## config.mk

```make
export PLATFORM = ihp-sg13g2
export DESIGN_NAME = cpu_ship_placer
export DESIGN_NICKNAME = d
export VERILOG_FILES = /design/src/rtl/battleship_pkg.sv /design/src/rtl/placer_cell_check.sv /design/src/rtl/cpu_ship_placer.sv
export SDC_FILE = /design/constraint.sdc
export NUM_CORES = 1
export LEC_CHECK = 0
export ABC_AREA = 1
export BUFFER_PORTS_ARGS = -buffer_cell sg13g2_buf_2
export CAP_MARGIN = 20
export CORE_MARGIN = 22
export CORE_UTILIZATION = 40
export DETAILED_ROUTE_END_ITERATION = 8
export PLACE_DENSITY_LB_ADDON = 0.05
export REMOVE_ABC_BUFFERS = 1
export SLEW_MARGIN = 20
export SYNTH_ARGS = -nofsm -noshare
export SYNTH_HDL_FRONTEND = slang
export SYNTH_HIERARCHICAL = 1
export SYNTH_SLANG_ARGS = --single-unit
```

## constraint.sdc

```tcl
create_clock -name clk -period 3.7 [get_ports clk]
set_input_delay 0.74 -clock clk [delete_from_list [all_inputs] [get_ports clk]]
set_output_delay 0.74 -clock clk [all_outputs]
set_load 0.005 [all_outputs]
```

## src/rtl/battleship_pkg.sv

```systemverilog
// Shared battleship definitions: grid geometry, placer FSM state codes and
// the flat cell-index helper used by the placer and its cell checker.
package battleship_pkg;

    localparam int GRID_N = 5;
    localparam int CELLS  = GRID_N * GRID_N;
    localparam int IDX_W  = 5;

    // Placer FSM state codes, kept as plain constants for legacy consumers.
    localparam logic [2:0] ST_IDLE   = 3'd0;
    localparam logic [2:0] ST_SAMPLE = 3'd1;
    localparam logic [2:0] ST_CHECK  = 3'd2;
    localparam logic [2:0] ST_PLACE  = 3'd3;
    localparam logic [2:0] ST_SCAN   = 3'd4;
    localparam logic [2:0] ST_DONE   = 3'd5;

    typedef enum logic [2:0] {
        IDLE   = ST_IDLE,
        SAMPLE = ST_SAMPLE,
        CHECK  = ST_CHECK,
        PLACE  = ST_PLACE,
        SCAN   = ST_SCAN,
        DONE   = ST_DONE
    } placer_state_t;

    // Flat cell index i*n + j; the product is formed at 32 bits and only
    // then truncated to the index width.
    function automatic logic [IDX_W-1:0] cell_idx(input logic [2:0] i,
                                                  input logic [2:0] j,
                                                  input int unsigned n = GRID_N);
        int unsigned full;
        full = i * n + j;
        return full[IDX_W-1:0];
    endfunction

endpackage

```

## src/rtl/placer_cell_check.sv

```systemverilog
// Combinational accept/reject decision for one candidate cell.
// Optional feature macro: PLACER_ADJ_GUARD_EN (also reject a cell whose
// up/down/left/right neighbour is already occupied).
module placer_cell_check #(
    parameter int GRID_N = 5
) (
    input  logic [2:0]               cand_i,
    input  logic [2:0]               cand_j,
    input  logic [GRID_N*GRID_N-1:0] board_occ,
    output logic                     accept
);
    import battleship_pkg::*;

    localparam int N_CELLS = GRID_N * GRID_N;

    // Occupancy of cell k; indices past the grid read as empty.
    function automatic logic occ_at(input logic [N_CELLS-1:0] occ,
                                    input logic [IDX_W-1:0]   k);
        return (int'(k) < N_CELLS) ? occ[k] : 1'b0;
    endfunction

    logic in_range;
    logic occupied;
    logic adj_hit;

    // Range, occupancy and (optionally) neighbour tests for the candidate.
    always_comb begin
        // NOTE: every signal gets a default before any condition, so no latch is inferred.
        in_range = (int'(cand_i) < GRID_N) && (int'(cand_j) < GRID_N);
        occupied = occ_at(board_occ, cell_idx(cand_i, cand_j, GRID_N));
        adj_hit  = 1'b0;
`ifdef PLACER_ADJ_GUARD_EN
        if (cand_i != 3'd0 &&
            occ_at(board_occ, cell_idx(cand_i - 3'd1, cand_j, GRID_N)))
            adj_hit = 1'b1;
        if (int'(cand_i) < GRID_N - 1 &&
            occ_at(board_occ, cell_idx(cand_i + 3'd1, cand_j, GRID_N)))
            adj_hit = 1'b1;
        if (cand_j != 3'd0 &&
            occ_at(board_occ, cell_idx(cand_i, cand_j - 3'd1, GRID_N)))
            adj_hit = 1'b1;
        if (int'(cand_j) < GRID_N - 1 &&
            occ_at(board_occ, cell_idx(cand_i, cand_j + 3'd1, GRID_N)))
            adj_hit = 1'b1;
`endif
        accept = in_range && !occupied && !adj_hit;
    end

endmodule

```

## src/rtl/cpu_ship_placer.sv

```systemverilog
// CPU board setup: places 1-cell ships from random draws, falling back to a
// row-major scan after RETRY_LIMIT consecutive rejected draws.
// Optional feature macro: PLACER_ADJ_GUARD_EN (adjacency guard, in the checker).
module cpu_ship_placer #(
    parameter int GRID_N      = 5,
    parameter int MAX_SHIPS   = 5,
    parameter int RETRY_LIMIT = 8
) (
    input  logic                     clk,
    input  logic                     rst,
    input  logic                     start,
    input  logic [2:0]               num_ships,
    input  logic [2:0]               rand_i,
    input  logic [2:0]               rand_j,
    output logic                     busy,
    output logic                     done,
    output logic                     place_valid,
    output logic [2:0]               place_i,
    output logic [2:0]               place_j,
    output logic [GRID_N*GRID_N-1:0] board_occ,
    output logic [2:0]               ships_placed
);
    import battleship_pkg::*;

    localparam int RW = $clog2(RETRY_LIMIT + 1);

    logic [2:0]    state;
    logic [2:0]    target;
    logic [2:0]    cand_i, cand_j;
    logic [2:0]    scan_i, scan_j;
    logic [RW-1:0] retry;
    logic [2:0]    target_req;
    logic [2:0]    chk_i, chk_j;
    logic          accept;
    logic          scan_last;

    // Requested count clamped to MAX_SHIPS, and the cell fed to the shared checker.
    always_comb begin
        target_req = (num_ships > 3'(MAX_SHIPS)) ? 3'(MAX_SHIPS) : num_ships;
        chk_i      = (state == ST_SCAN) ? scan_i : cand_i;
        chk_j      = (state == ST_SCAN) ? scan_j : cand_j;
        scan_last  = (scan_i == 3'(GRID_N - 1)) && (scan_j == 3'(GRID_N - 1));
    end

    placer_cell_check #(.GRID_N(GRID_N)) u_check (
        .cand_i    (chk_i),
        .cand_j    (chk_j),
        .board_occ (board_occ),
        .accept    (accept)
    );

    // Placement sequencer: draw, check, place, fallback scan, completion.
    always_ff @(posedge clk or negedge rst) begin
        // NOTE: state registers use non-blocking assignments so all of them update together at the edge.
        if (!rst) begin
            state        <= ST_IDLE;
            target       <= '0;
            cand_i       <= '0;
            cand_j       <= '0;
            scan_i       <= '0;
            scan_j       <= '0;
            retry        <= '0;
            board_occ    <= '0;
            ships_placed <= '0;
        end else begin
            case (state)
                ST_IDLE: begin
                    if (start) begin
                        target       <= target_req;
                        board_occ    <= '0;
                        ships_placed <= '0;
                        retry        <= '0;
                        scan_i       <= '0;
                        scan_j       <= '0;
                        state        <= (target_req == 3'd0) ? ST_DONE : ST_SAMPLE;
                    end
                end
                ST_SAMPLE: begin
                    cand_i <= rand_i;
                    cand_j <= rand_j;
                    state  <= ST_CHECK;
                end
                ST_CHECK: begin
                    if (accept) begin
                        state <= ST_PLACE;
                    end else begin
                        retry <= retry + 1'b1;
                        if (retry == RW'(RETRY_LIMIT - 1)) begin
                            scan_i <= '0;
                            scan_j <= '0;
                            state  <= ST_SCAN;
                        end else begin
                            state <= ST_SAMPLE;
                        end
                    end
                end
                ST_SCAN: begin
                    if (accept) begin
                        cand_i <= scan_i;
                        cand_j <= scan_j;
                        state  <= ST_PLACE;
                    end else if (scan_last) begin
                        state <= ST_DONE;
                    end else if (scan_j == 3'(GRID_N - 1)) begin
                        scan_j <= '0;
                        scan_i <= scan_i + 3'd1;
                    end else begin
                        scan_j <= scan_j + 3'd1;
                    end
                end
                ST_PLACE: begin
                    board_occ[cell_idx(cand_i, cand_j, GRID_N)] <= 1'b1;
                    ships_placed <= ships_placed + 3'd1;
                    retry        <= '0;
                    state        <= (ships_placed + 3'd1 == target) ? ST_DONE : ST_SAMPLE;
                end
                ST_DONE: begin
                    state <= ST_IDLE;
                end
                default: begin
                    state <= ST_IDLE;
                end
            endcase
        end
    end

    // Status and placement strobes decode directly from the current state.
    always_comb begin
        busy        = (state != ST_IDLE);
        done        = (state == ST_DONE);
        place_valid = (state == ST_PLACE);
        place_i     = place_valid ? cand_i : 3'd0;
        place_j     = place_valid ? cand_j : 3'd0;
    end

endmodule

```

==> impl_metrics.csv, run 1 <==
group,metric,value,unit
sta,fanout_violations,0,
die,io-pin-count,49,
global_routing,gr-usage-all-layers,0.06063,
clock_network,clock_sinks,50,
clock_network,numCtsBuffers,9,
route,wirelength,11860,µm
sta,hold_viol,0,
global_routing,grt_pass1_vias,3073,
route,first_iter_violations,112,
place,dp_hpwl,9713,µm
die,fp-row-count,31,
worst_setup_path,end_kind,"flop",
die,die_height,165.3,µm
synth,synth_cell_types,32,
worst_setup_path,worst-setup-path-type,"reg -> reg",
final_layout,final.fill_count,910,
final_layout,post-route-util,0.4625,
worst_setup_path,r2r_setup_slack,610,ps
sta,min_period,3093,ps
clock_network,cts_resized,0,
die,nWellTaps,0,
synth,yosysMostFrequentCell,"nand2_1",
die,core,14170,µm²
final_layout,syn_to_final_growth,11.44,%
synth,postSynthAreaPerCell,12.96,µm²
route,drc,0,
final_layout,antennaDiodeCount,0,
final_layout,multiInputGateArea,3010,µm²
sta,maxSlewHeadroom,0.8183,
job,max_cap_viol_count,0,
final_layout,layout-drive-gt1-share,0.1482,
sta,skew,7.553,ps
synth,synth_flop_cell,"dfrbpq_1",
sta,fin_setup_tns,0,ps
synth,syn_area,5882,µm²
route,final_antenna_net_count,0,
hold_path,min_path_type,"reg -> reg",
synth,ys_top_cells_by_count,"143 x nand2_1, 50 x dfrbpq_1, 48 x inv_1",
global_routing,grt_first_pass_wirelength,18680,µm
clock_network,cts_root_buf,"buf_4",
place,port_buffers,48,
clock_network,clk_latency,240,ps
worst_setup_path,startpoint_type,"flop",
synth,netlist_instances,454,
clock_network,hold_buffers,0,
synth,ys_seq_area_frac,0.4164,
synth,synth_area_leaders,"dfrbpq_1 42%, nand2_1 18%, o21ai_1 4.9%, inv_1 4.4%, nand4_1 4.4%",
die,fp.dieW,165.3,µm
final_layout,final_area,6555,µm²
worst_setup_path,cp.required,3810,ps
sta,clock.fmax,323.3,MHz
synth,ys_ff_latch,50,
global_routing,grt_max_degree,9,
route,via_per_inst,5.854,
clock_network,cts_tree,"built",
clock_network,clk_pin_slew,50,ps
clock_network,postCtsSetupRepairBufs,0,
sta,holdWs,311.3,ps
synth,yosys_warnings,4,
route,num_vias,3120,
route,avgRoutedWirePerCell,22.25,µm
global_routing,overflow,0,
sta,slew_viol_final,0,
synth,yosysTopAreaCellShare,0.4164,
sta,period_share,0.8359,
global_routing,antenna_found_initial,0,
place,placed_cell_area,6392,µm²
clock_network,ctsHtreeMaxLevel,3,
status,status,"finished, final reports clean",
synth,synth.largest_area_cell,"dfrbpq_1",
sta,setup_viol,0,
final_layout,num-nets-final,541,
route,drtPass1Iterations,5,
sta,max_slew.worst_pin.slew,455.5,ps
sta,rsz0062_at_grt,"no",
clock_network,cts_max_path_buffers,2,
worst_setup_path,arrival,3200,ps
worst_setup_path,cp_max_fo,7,
die,start_util,0.4150,
place,gp_congestion,0.4959,
final_layout,register_area,2449,µm²
die,die_area,27310,µm²
==> worst paths after layout <==
kind                         startpoint            to  depth (start not counted)
max reg2reg                    state[1]     cand_i[0]                         22
min reg2reg                board_occ[0]  board_occ[0]                          2
min                        board_occ[0]  board_occ[0]                          2
max in group asynchronous           rst     cand_j[0]                          4
max                            state[1]     cand_i[0]                         22
min in group asynchronous           rst  board_occ[8]                          1
==> layer usage <==
metal | global-route usage | wire length [µm] | vias to the layer above
Metal5 | 0 | 0 | -
Metal4 | 0.001527 | 514 | 0
Metal3 | 0.09838 | 5503 | 87
Metal2 | 0.1485 | 5839 | 1365
Metal1 | - | - | 1668
==> worst max-delay path, stage by stage, from the launching register on <==
cell,delay [ps]
dfrbpq_1,200
nor2_1,120
nand2_1,130
buf_1,160
a21oi_1,280
xnor2_1,360
buf_1,200
buf_1,200
nand2b_2,70
o21ai_1,60
nand2_1,70
nand2_1,50
nand2_1,40
nand2_1,40
nand2_1,50
nand3_1,40
nor2b_1,230
nor2b_1,160
inv_1,50
nand2_1,130
buf_1,170
nand3_1,100
o21ai_1,50
==> logic make-up after synthesis <==
family,synth area share
simple gates,0.3837
compound gates,0.08790
mux,0.003085
flops,0.4164
xor+xnor,0.03701
buf+inv,0.07187
==> layout by cell type (no fill, tap or decap) <==
master,count
a21o_1,3
a21oi_1,18
a221oi_1,1
a22oi_1,1
and2_1,1
and3_1,3
buf_1,27
buf_2,48
buf_4,9
dfrbpq_1,50
inv_1,54
inv_2,4
inv_4,1
mux2_1,1
nand2_1,143
nand2_2,8
nand2b_1,9
nand2b_2,4
nand3_1,21
nand3b_1,4
nand4_1,24
nor2_1,32
nor2_2,1
nor2b_1,3
nor2b_2,2
nor3_1,8
nor3_2,2
nor4_1,3
o21ai_1,32
or2_1,1
xnor2_1,13
xor2_1,2
==> registers in the layout, indices dropped and copies added (netlist names) <==
signal	flops
board_occ	25
retry	4
cand_i	3
cand_j	3
scan_i	3
scan_j	3
ships_placed	3
state	3
target	3
==> area by class of cell <==
type / count / share of cell area
multi-input cells: 340 / 0.4592
flip-flops and latches: 50 / 0.3737
repair buffers: 75 / 0.09632
inverters: 53 / 0.04595
clock buffers: 9 / 0.01993
clock inverters: 6 / 0.004982
==> metrics by stage <==
step	setup WS, ps	cells
2_1_floorplan	1080	443
3_3_place_gp	670.4	518
3_5_place_dp	598.2	518
4_1_cts	570.7	533
5_1_grt	174.9	533
6_report	607.3	533
Power of run 1 is not shown: default switching activity piles up to over one toggle a cycle in this logic, so the estimate is an artifact.
==> run 2, diff against run 1 <==
Clock period 3.7 ns to 2.8 ns, I/O delays scaled along.
==> run 2 against run 1 <==
Compared with the run above:
- setup slack got worse by 280 ps
- routed wire length is 1.1% higher
- cell area grew 2.3%
- fmax rose by 25%
- critical endpoint is now scan_i[2]
- via count rose by 0.26%
==> impl_metrics.csv, run 2 (same netlist as run 1, synthesis figures left out) <==
group,metric,value,unit
sta,clock.fmax,403.9,MHz
job,max_cap_viol_count,0,
worst_setup_path,crit_cells,24,
final_layout,num-nets-final,550,
global_routing,metal2_usage,0.1599,
final_layout,layout_commonest_cell,"nand2_1",
die,fp-row-count,31,
worst_setup_path,critPathBufInv,3,
worst_setup_path,path_cells,"nor2_2, nand2_2, buf_1, nor2_1, a21oi_1, buf_1, inv_1, nand2_1, nand3_1, nand2_1, nor2_1, nand2_1, nand2_1, nand2_1, nand2_2, nand3_1, nor2b_2, nand2_1, nand2_1, a21oi_1, nand2_2, nor2b_2, nand3_1, o21ai_1",
global_routing,antenna_found_initial,0,
worst_setup_path,arrival,2580,ps
final_layout,largest_register_ffs,25,
global_routing,metal4_usage,0,
final_layout,register_area,2449,µm²
worst_setup_path,slowest_delay,210,ps
route,via_per_inst,5.771,
die,die_height,165.3,µm
worst_setup_path,worst-setup-path-type,"reg -> reg",
hold_path,min_path_type,"reg -> reg",
worst_setup_path,r2r_setup_slack,320,ps
worst_setup_path,reg2reg_to,"scan_i[2]",
die,nWellTaps,0,
sta,hold_viol,0,
worst_setup_path,cp_common_cell,"nand2_1",
route,first_iter_violations,150,
route,avgRoutedWirePerCell,22.12,µm
sta,maxSlewHeadroom,0.8076,
global_routing,gr-usage-all-layers,0.06140,
clock_network,clk_pin_slew,50,ps
clock_network,ctsHtreeMaxLevel,3,
place,port_buffers,48,
sta,max_slew.worst_pin.slew,482.3,ps
route,wirelength,11990,µm
final_layout,multiInputGateArea,3025,µm²
clock_network,cts_root_buf,"buf_4",
final_layout,final_cell_mix,"141 x nand2_1, 54 x inv_1, 51 x buf_2",
die,die_area,27310,µm²
die,start_util,0.4150,
global_routing,overflow,0,
worst_setup_path,cp.required,2910,ps
sta,fanout_violations,0,
global_routing,grt_use_metal3,0.09356,
global_routing,busiest_layer,"Metal2",
worst_setup_path,startpoint_type,"flop",
final_layout,antennaDiodeCount,0,
clock_network,hold_buffers,0,
sta,fin_setup_tns,0,ps
worst_setup_path,crit_slowest_cell,"dfrbpq_1",
die,core,14170,µm²
global_routing,grt_max_degree,9,
place,dp_hpwl,9770,µm
sta,skew,7.405,ps
clock_network,clk_latency,240,ps
route,num_vias,3128,
die,fp.dieW,165.3,µm
worst_setup_path,crit_path_end,"scan_i[2]",
route,drtPass1Iterations,4,
clock_network,numCtsBuffers,9,
route,final_antenna_net_count,0,
worst_setup_path,cp_max_fo,6,
sta,period_share,0.8843,
place,gp_congestion,0.4949,
final_layout,top_register,"board_occ",
worst_setup_path,cpLargestDelayFamily,"simple AND/OR/NAND/NOR gates",
worst_setup_path,end_kind,"flop",
worst_setup_path,critPathLaunch,"state[1]",
status,status,"finished, final reports clean",
global_routing,grt_pass1_vias,3020,
clock_network,cts_tree,"built",
worst_setup_path,reg2reg_depth,24,
final_layout,reg_top3,"board_occ x25, retry x4",
global_routing,grt_first_pass_wirelength,18960,µm
clock_network,cts_max_path_buffers,2,
sta,min_period,2476,ps
die,io-pin-count,49,
final_layout,syn_to_final_growth,14.00,%
sta,setup_viol,0,
route,drc,0,
clock_network,clock_sinks,50,
final_layout,layout-drive-gt1-share,0.1661,
sta,slew_viol_final,0,
final_layout,final.fill_count,935,
worst_setup_path,r2r-start,"state[1]",
## run 2: cell type report
| type | instances | share of cell area |
|---|---|---|
| clock inverter | 6 | 0.004870 |
| multi-input combinational | 340 | 0.4510 |
| inverter | 53 | 0.04491 |
| timing repair buffer | 84 | 0.1144 |
| clock buffer | 9 | 0.01948 |
| sequential | 50 | 0.3653 |
## run 2: metal layers
metal | wire [µm] | part of all wire
Metal2 | 6448 | 0.54
Metal3 | 5147 | 0.43
Metal4 | 392 | 0.033
Metal5 | 0 | 0
## run 2: worst min-delay path by stage
stage	end	start	cells past startpoint	slack, ps
final	scan_j[2]	scan_j[2]	2	300
after global routing	board_occ[14]	board_occ[14]	2	330
after CTS	scan_j[2]	scan_j[2]	2	310
after detailed placement	scan_j[2]	scan_j[2]	2	290
after global placement	scan_j[2]	scan_j[2]	2	290
after floorplan	scan_j[2]	scan_j[2]	2	270
## run 2: tightest hold or removal path, cell delays in order, from the launching register on
cell      delay, ps
dfrbpq_1        190
a21oi_1          50
a21oi_1          30
## run 2: repair_timing
| item | in CTS | in global routing |
|---|---|---|
| gates resized for setup | 0 | 5 |
| setup buffers | 0 | 7 |
| endpoints found under the setup margin | 0 | 18 |
## run 2: per-stage QoR
step / hold WS [ps] / cells / area [µm²] / worst slack (ps) / util
floorplan: 272.2 / 443 / 5761 / 179.9 / -
global placement: 287.6 / 520 / 6439 / 96.94 / 0.4543
detailed placement: 292.0 / 520 / 6439 / 40.81 / 0.4543
global route: 331.1 / 542 / 6706 / -12.81 / 0.4731
finish: 304.2 / 542 / 6706 / 324.1 / 0.4731
CTS: 306.3 / 535 / 6603 / 17.66 / 0.4658
Power of run 2 is left out for the same reason.
==> run 3, diff against run 2 <==
Settings changed: ABC_AREA 1 to unset, SKIP_CTS_REPAIR_TIMING set to 1.
==> run 3 against run 2 <==
Compared with the run above:
- area after synthesis up 7.7%
- global-route usage grew 0.31 points
- setup slack worse by 58 ps
- via count increased by 3.8%
- die area rose by 5.6%
- critical endpoint unchanged
- largest cell class unchanged
- highest routed layer unchanged
==> impl_metrics.csv, run 3 <==
group,metric,value,unit
status,status,"finished, final reports clean",
route,via_per_inst,6.319,
worst_setup_path,critPathLaunch,"state[0]",
worst_setup_path,worst-setup-path-type,"reg -> reg",
clock_network,clock_sinks,50,
final_layout,register_area,2449,µm²
final_layout,layout-drive-gt1-share,0.1556,
route,num_vias,3248,
worst_setup_path,startpoint_type,"flop",
sta,min_period,2534,ps
worst_setup_path,slowest_delay,240,ps
place,dp_cells,493,
clock_network,numCtsBuffers,9,
place,dp_hpwl,10740,µm
synth,synth.largest_area_cell,"dfrbpq_1",
worst_setup_path,critPathBufInv,3,
final_layout,final_area,6987,µm²
worst_setup_path,crit_slowest_cell,"or3_2",
die,start_util,0.4039,
sta,maxSlewHeadroom,0.8664,
final_layout,fin_cells,514,
final_layout,multiInputGateArea,3451,µm²
worst_setup_path,end_kind,"flop",
route,first_iter_violations,127,
die,die_height,169.9,µm
final_layout,syn_to_final_growth,10.28,%
place,placed_cell_area,6750,µm²
synth,synth_cell_types,38,
synth,synth_comb_area_leader,"simple AND/OR/NAND/NOR gates",
power,ir_drop,7.777,mV
synth,netlist_instances,427,
synth,synth-compound-area-share,0.1772,
sta,setup_viol,0,
synth,postSynthAreaPerCell,14.84,µm²
route,drc,0,
sta,slew_viol_final,0,
sta,skew,6.788,ps
place,dpl_worst_slack,27.70,ps
worst_setup_path,path_cells,"nor2_1, nand2_2, buf_4, mux2_1, buf_2, nor2_1, o21ai_1, nand2_1, xnor2_1, buf_1, a21oi_1, a221oi_1, or3_2, nand2b_1, a21oi_1, a22oi_1, or2_2, nor3_1, nand2b_1",
route,wirelength,13720,µm
power,power_leakage,567.5,nW
synth,ys_top_cells_by_count,"60 x o21ai_1, 51 x nand2_1, 50 x dfrbpq_1",
synth,yosysMostFrequentCell,"o21ai_1",
die,io-pin-count,49,
sta,max_slew.worst_pin.slew,335.0,ps
power,power,3.770,mW
worst_setup_path,cpLargestDelayFamily,"simple AND/OR/NAND/NOR gates",
worst_setup_path,r2r-start,"state[0]",
place,gp_congestion,0.5082,
sta,setup_ws,266.3,ps
global_routing,gr-usage-all-layers,0.06447,
clock_network,clk_pin_slew,50,ps
synth,synthXorXnorAreaFrac,0.01833,
power,powerDensity,539.5,nW/µm²
final_layout,top_register,"board_occ",
global_routing,overflow,0,
final_layout,final.fill_count,995,
synth,syn_area,6336,µm²
final_layout,post-route-util,0.4454,
die,fp.dieW,169.9,µm
sta,holdWs,302.6,ps
hold_path,min_path_type,"reg -> reg",
global_routing,grt_pass1_vias,3317,
final_layout,antennaDiodeCount,0,
route,final_antenna_net_count,0,
synth,yosys_warnings,4,
global_routing,grt_max_degree,9,
sta,fin_setup_tns,0,ps
synth,synth_flop_cell,"dfrbpq_1",
synth,yosys.area_share.simple,0.2623,
final_layout,reg_top3,"board_occ x25, retry x4",
clock_network,clk_latency,240,ps
final_layout,largest_register_ffs,25,
synth,ys_ff_latch,50,
worst_setup_path,cp.required,2930,ps
sta,clock.fmax,394.7,MHz
job,max_cap_viol_count,0,
final_layout,final_cell_mix,"60 x o21ai_1, 56 x buf_2, 50 x nand2_1, 50 x dfrbpq_1, 43 x buf_1",
route,avgRoutedWirePerCell,26.69,µm
die,core,15690,µm²
sta,fanout_violations,0,
die,fp-row-count,33,
final_layout,num-nets-final,522,
worst_setup_path,cp_max_fo,8,
clock_network,cts_tree,"built",
hold_path,min-delay-start,"board_occ[3]",
synth,post_synth_mux_area_share,0.08477,
clock_network,cts_root_buf,"buf_4",
place,port_buffers,48,
sta,period_share,0.9049,
sta,hold_viol,0,
global_routing,grt_first_pass_wirelength,21450,µm
clock_network,ctsHtreeMaxLevel,3,
sta,rsz0062_at_grt,"no",
synth,ys_seq_area_frac,0.3866,
die,nWellTaps,0,
worst_setup_path,arrival,2660,ps
final_layout,layout_commonest_cell,"o21ai_1",
synth,synth_area_leaders,"dfrbpq_1 39%, o21ai_1 8.6%, nand2_1 5.8%, mux2_1 5.2%, a21oi_1 4.0%",
die,die_area,28850,µm²
synth,yosysTopAreaCellShare,0.3866,
route,drtPass1Iterations,4,
clock_network,cts_max_path_buffers,2,
global_routing,antenna_found_initial,0,
run 3: changes by cell type in the layout (fill, tap and decap cells not counted), moves of 11 or more:
cell / before / now
nand2_1: 141 / 50
inv_1: 54 / 21
o21ai_1: 32 / 60
nand4_1: 24 / 6
mux2_1: 1 / 18
buf_1: 29 / 43
a22oi_1: 1 / 13
nor2b_1: 2 / 13
run 3: area by class of cell:
type,instances,share of cell area
Timing Repair Buffer,100,0.1194
Clock inverter,6,0.004674
Multi-Input combinational cell,333,0.4939
Inverter,16,0.01272
Sequential cell,50,0.3506
Clock buffer,9,0.01870
run 3: layer usage:
layer	global-route usage	vias up	routed length, µm
Metal1	-	1704	-
Metal2	0.1647	1500	7577
Metal3	0.1008	44	5972
Metal4	0	0	172
Metal5	0	-	0
run 3: worst reg2reg max path, stage delays in order, from the launching register on:
cell      delay [ps]
dfrbpq_1         210
nor2_1           100
nand2_2          120
buf_4            110
mux2_1           150
buf_2            120
nor2_1            70
o21ai_1          100
nand2_1           80
xnor2_1          190
buf_1            110
a21oi_1           60
a221oi_1          90
or3_2            240
nand2b_1         120
a21oi_1           80
a22oi_1           80
or2_2            190
nor3_1           110
nand2b_1          90
run 3: power breakdown:
part,total (mW),switching (mW),internal (mW)
Combinational,2.02,1.07,0.948
Sequential,1.46,0.148,1.31
Clock,0.295,0.169,0.125
Total,3.77,1.39,2.38
run 3: kinds of logic (layout without fill, tap and decap cells):
family / after synthesis / count (layout)
AND/OR/NAND/NOR: 186 / 186
AO/OA/AOI/OAI: 115 / 115
flip-flops: 50 / 50
buffers and inverters: 44 / 131
multiplexers: 24 / 24
XOR/XNOR: 8 / 8
run 3: worst paths after layout:
check | to | slack, ps | cells after the start
max | scan_i[2] | 270 | 19
min in group asynchronous | board_occ[20] | 730 | 2
max in group asynchronous | board_occ[13] | 1750 | 3
min | board_occ[3] | 300 | 2
max reg2reg | scan_i[2] | 270 | 19
min reg2reg | board_occ[3] | 300 | 2
(Power assumes the default switching activity.)
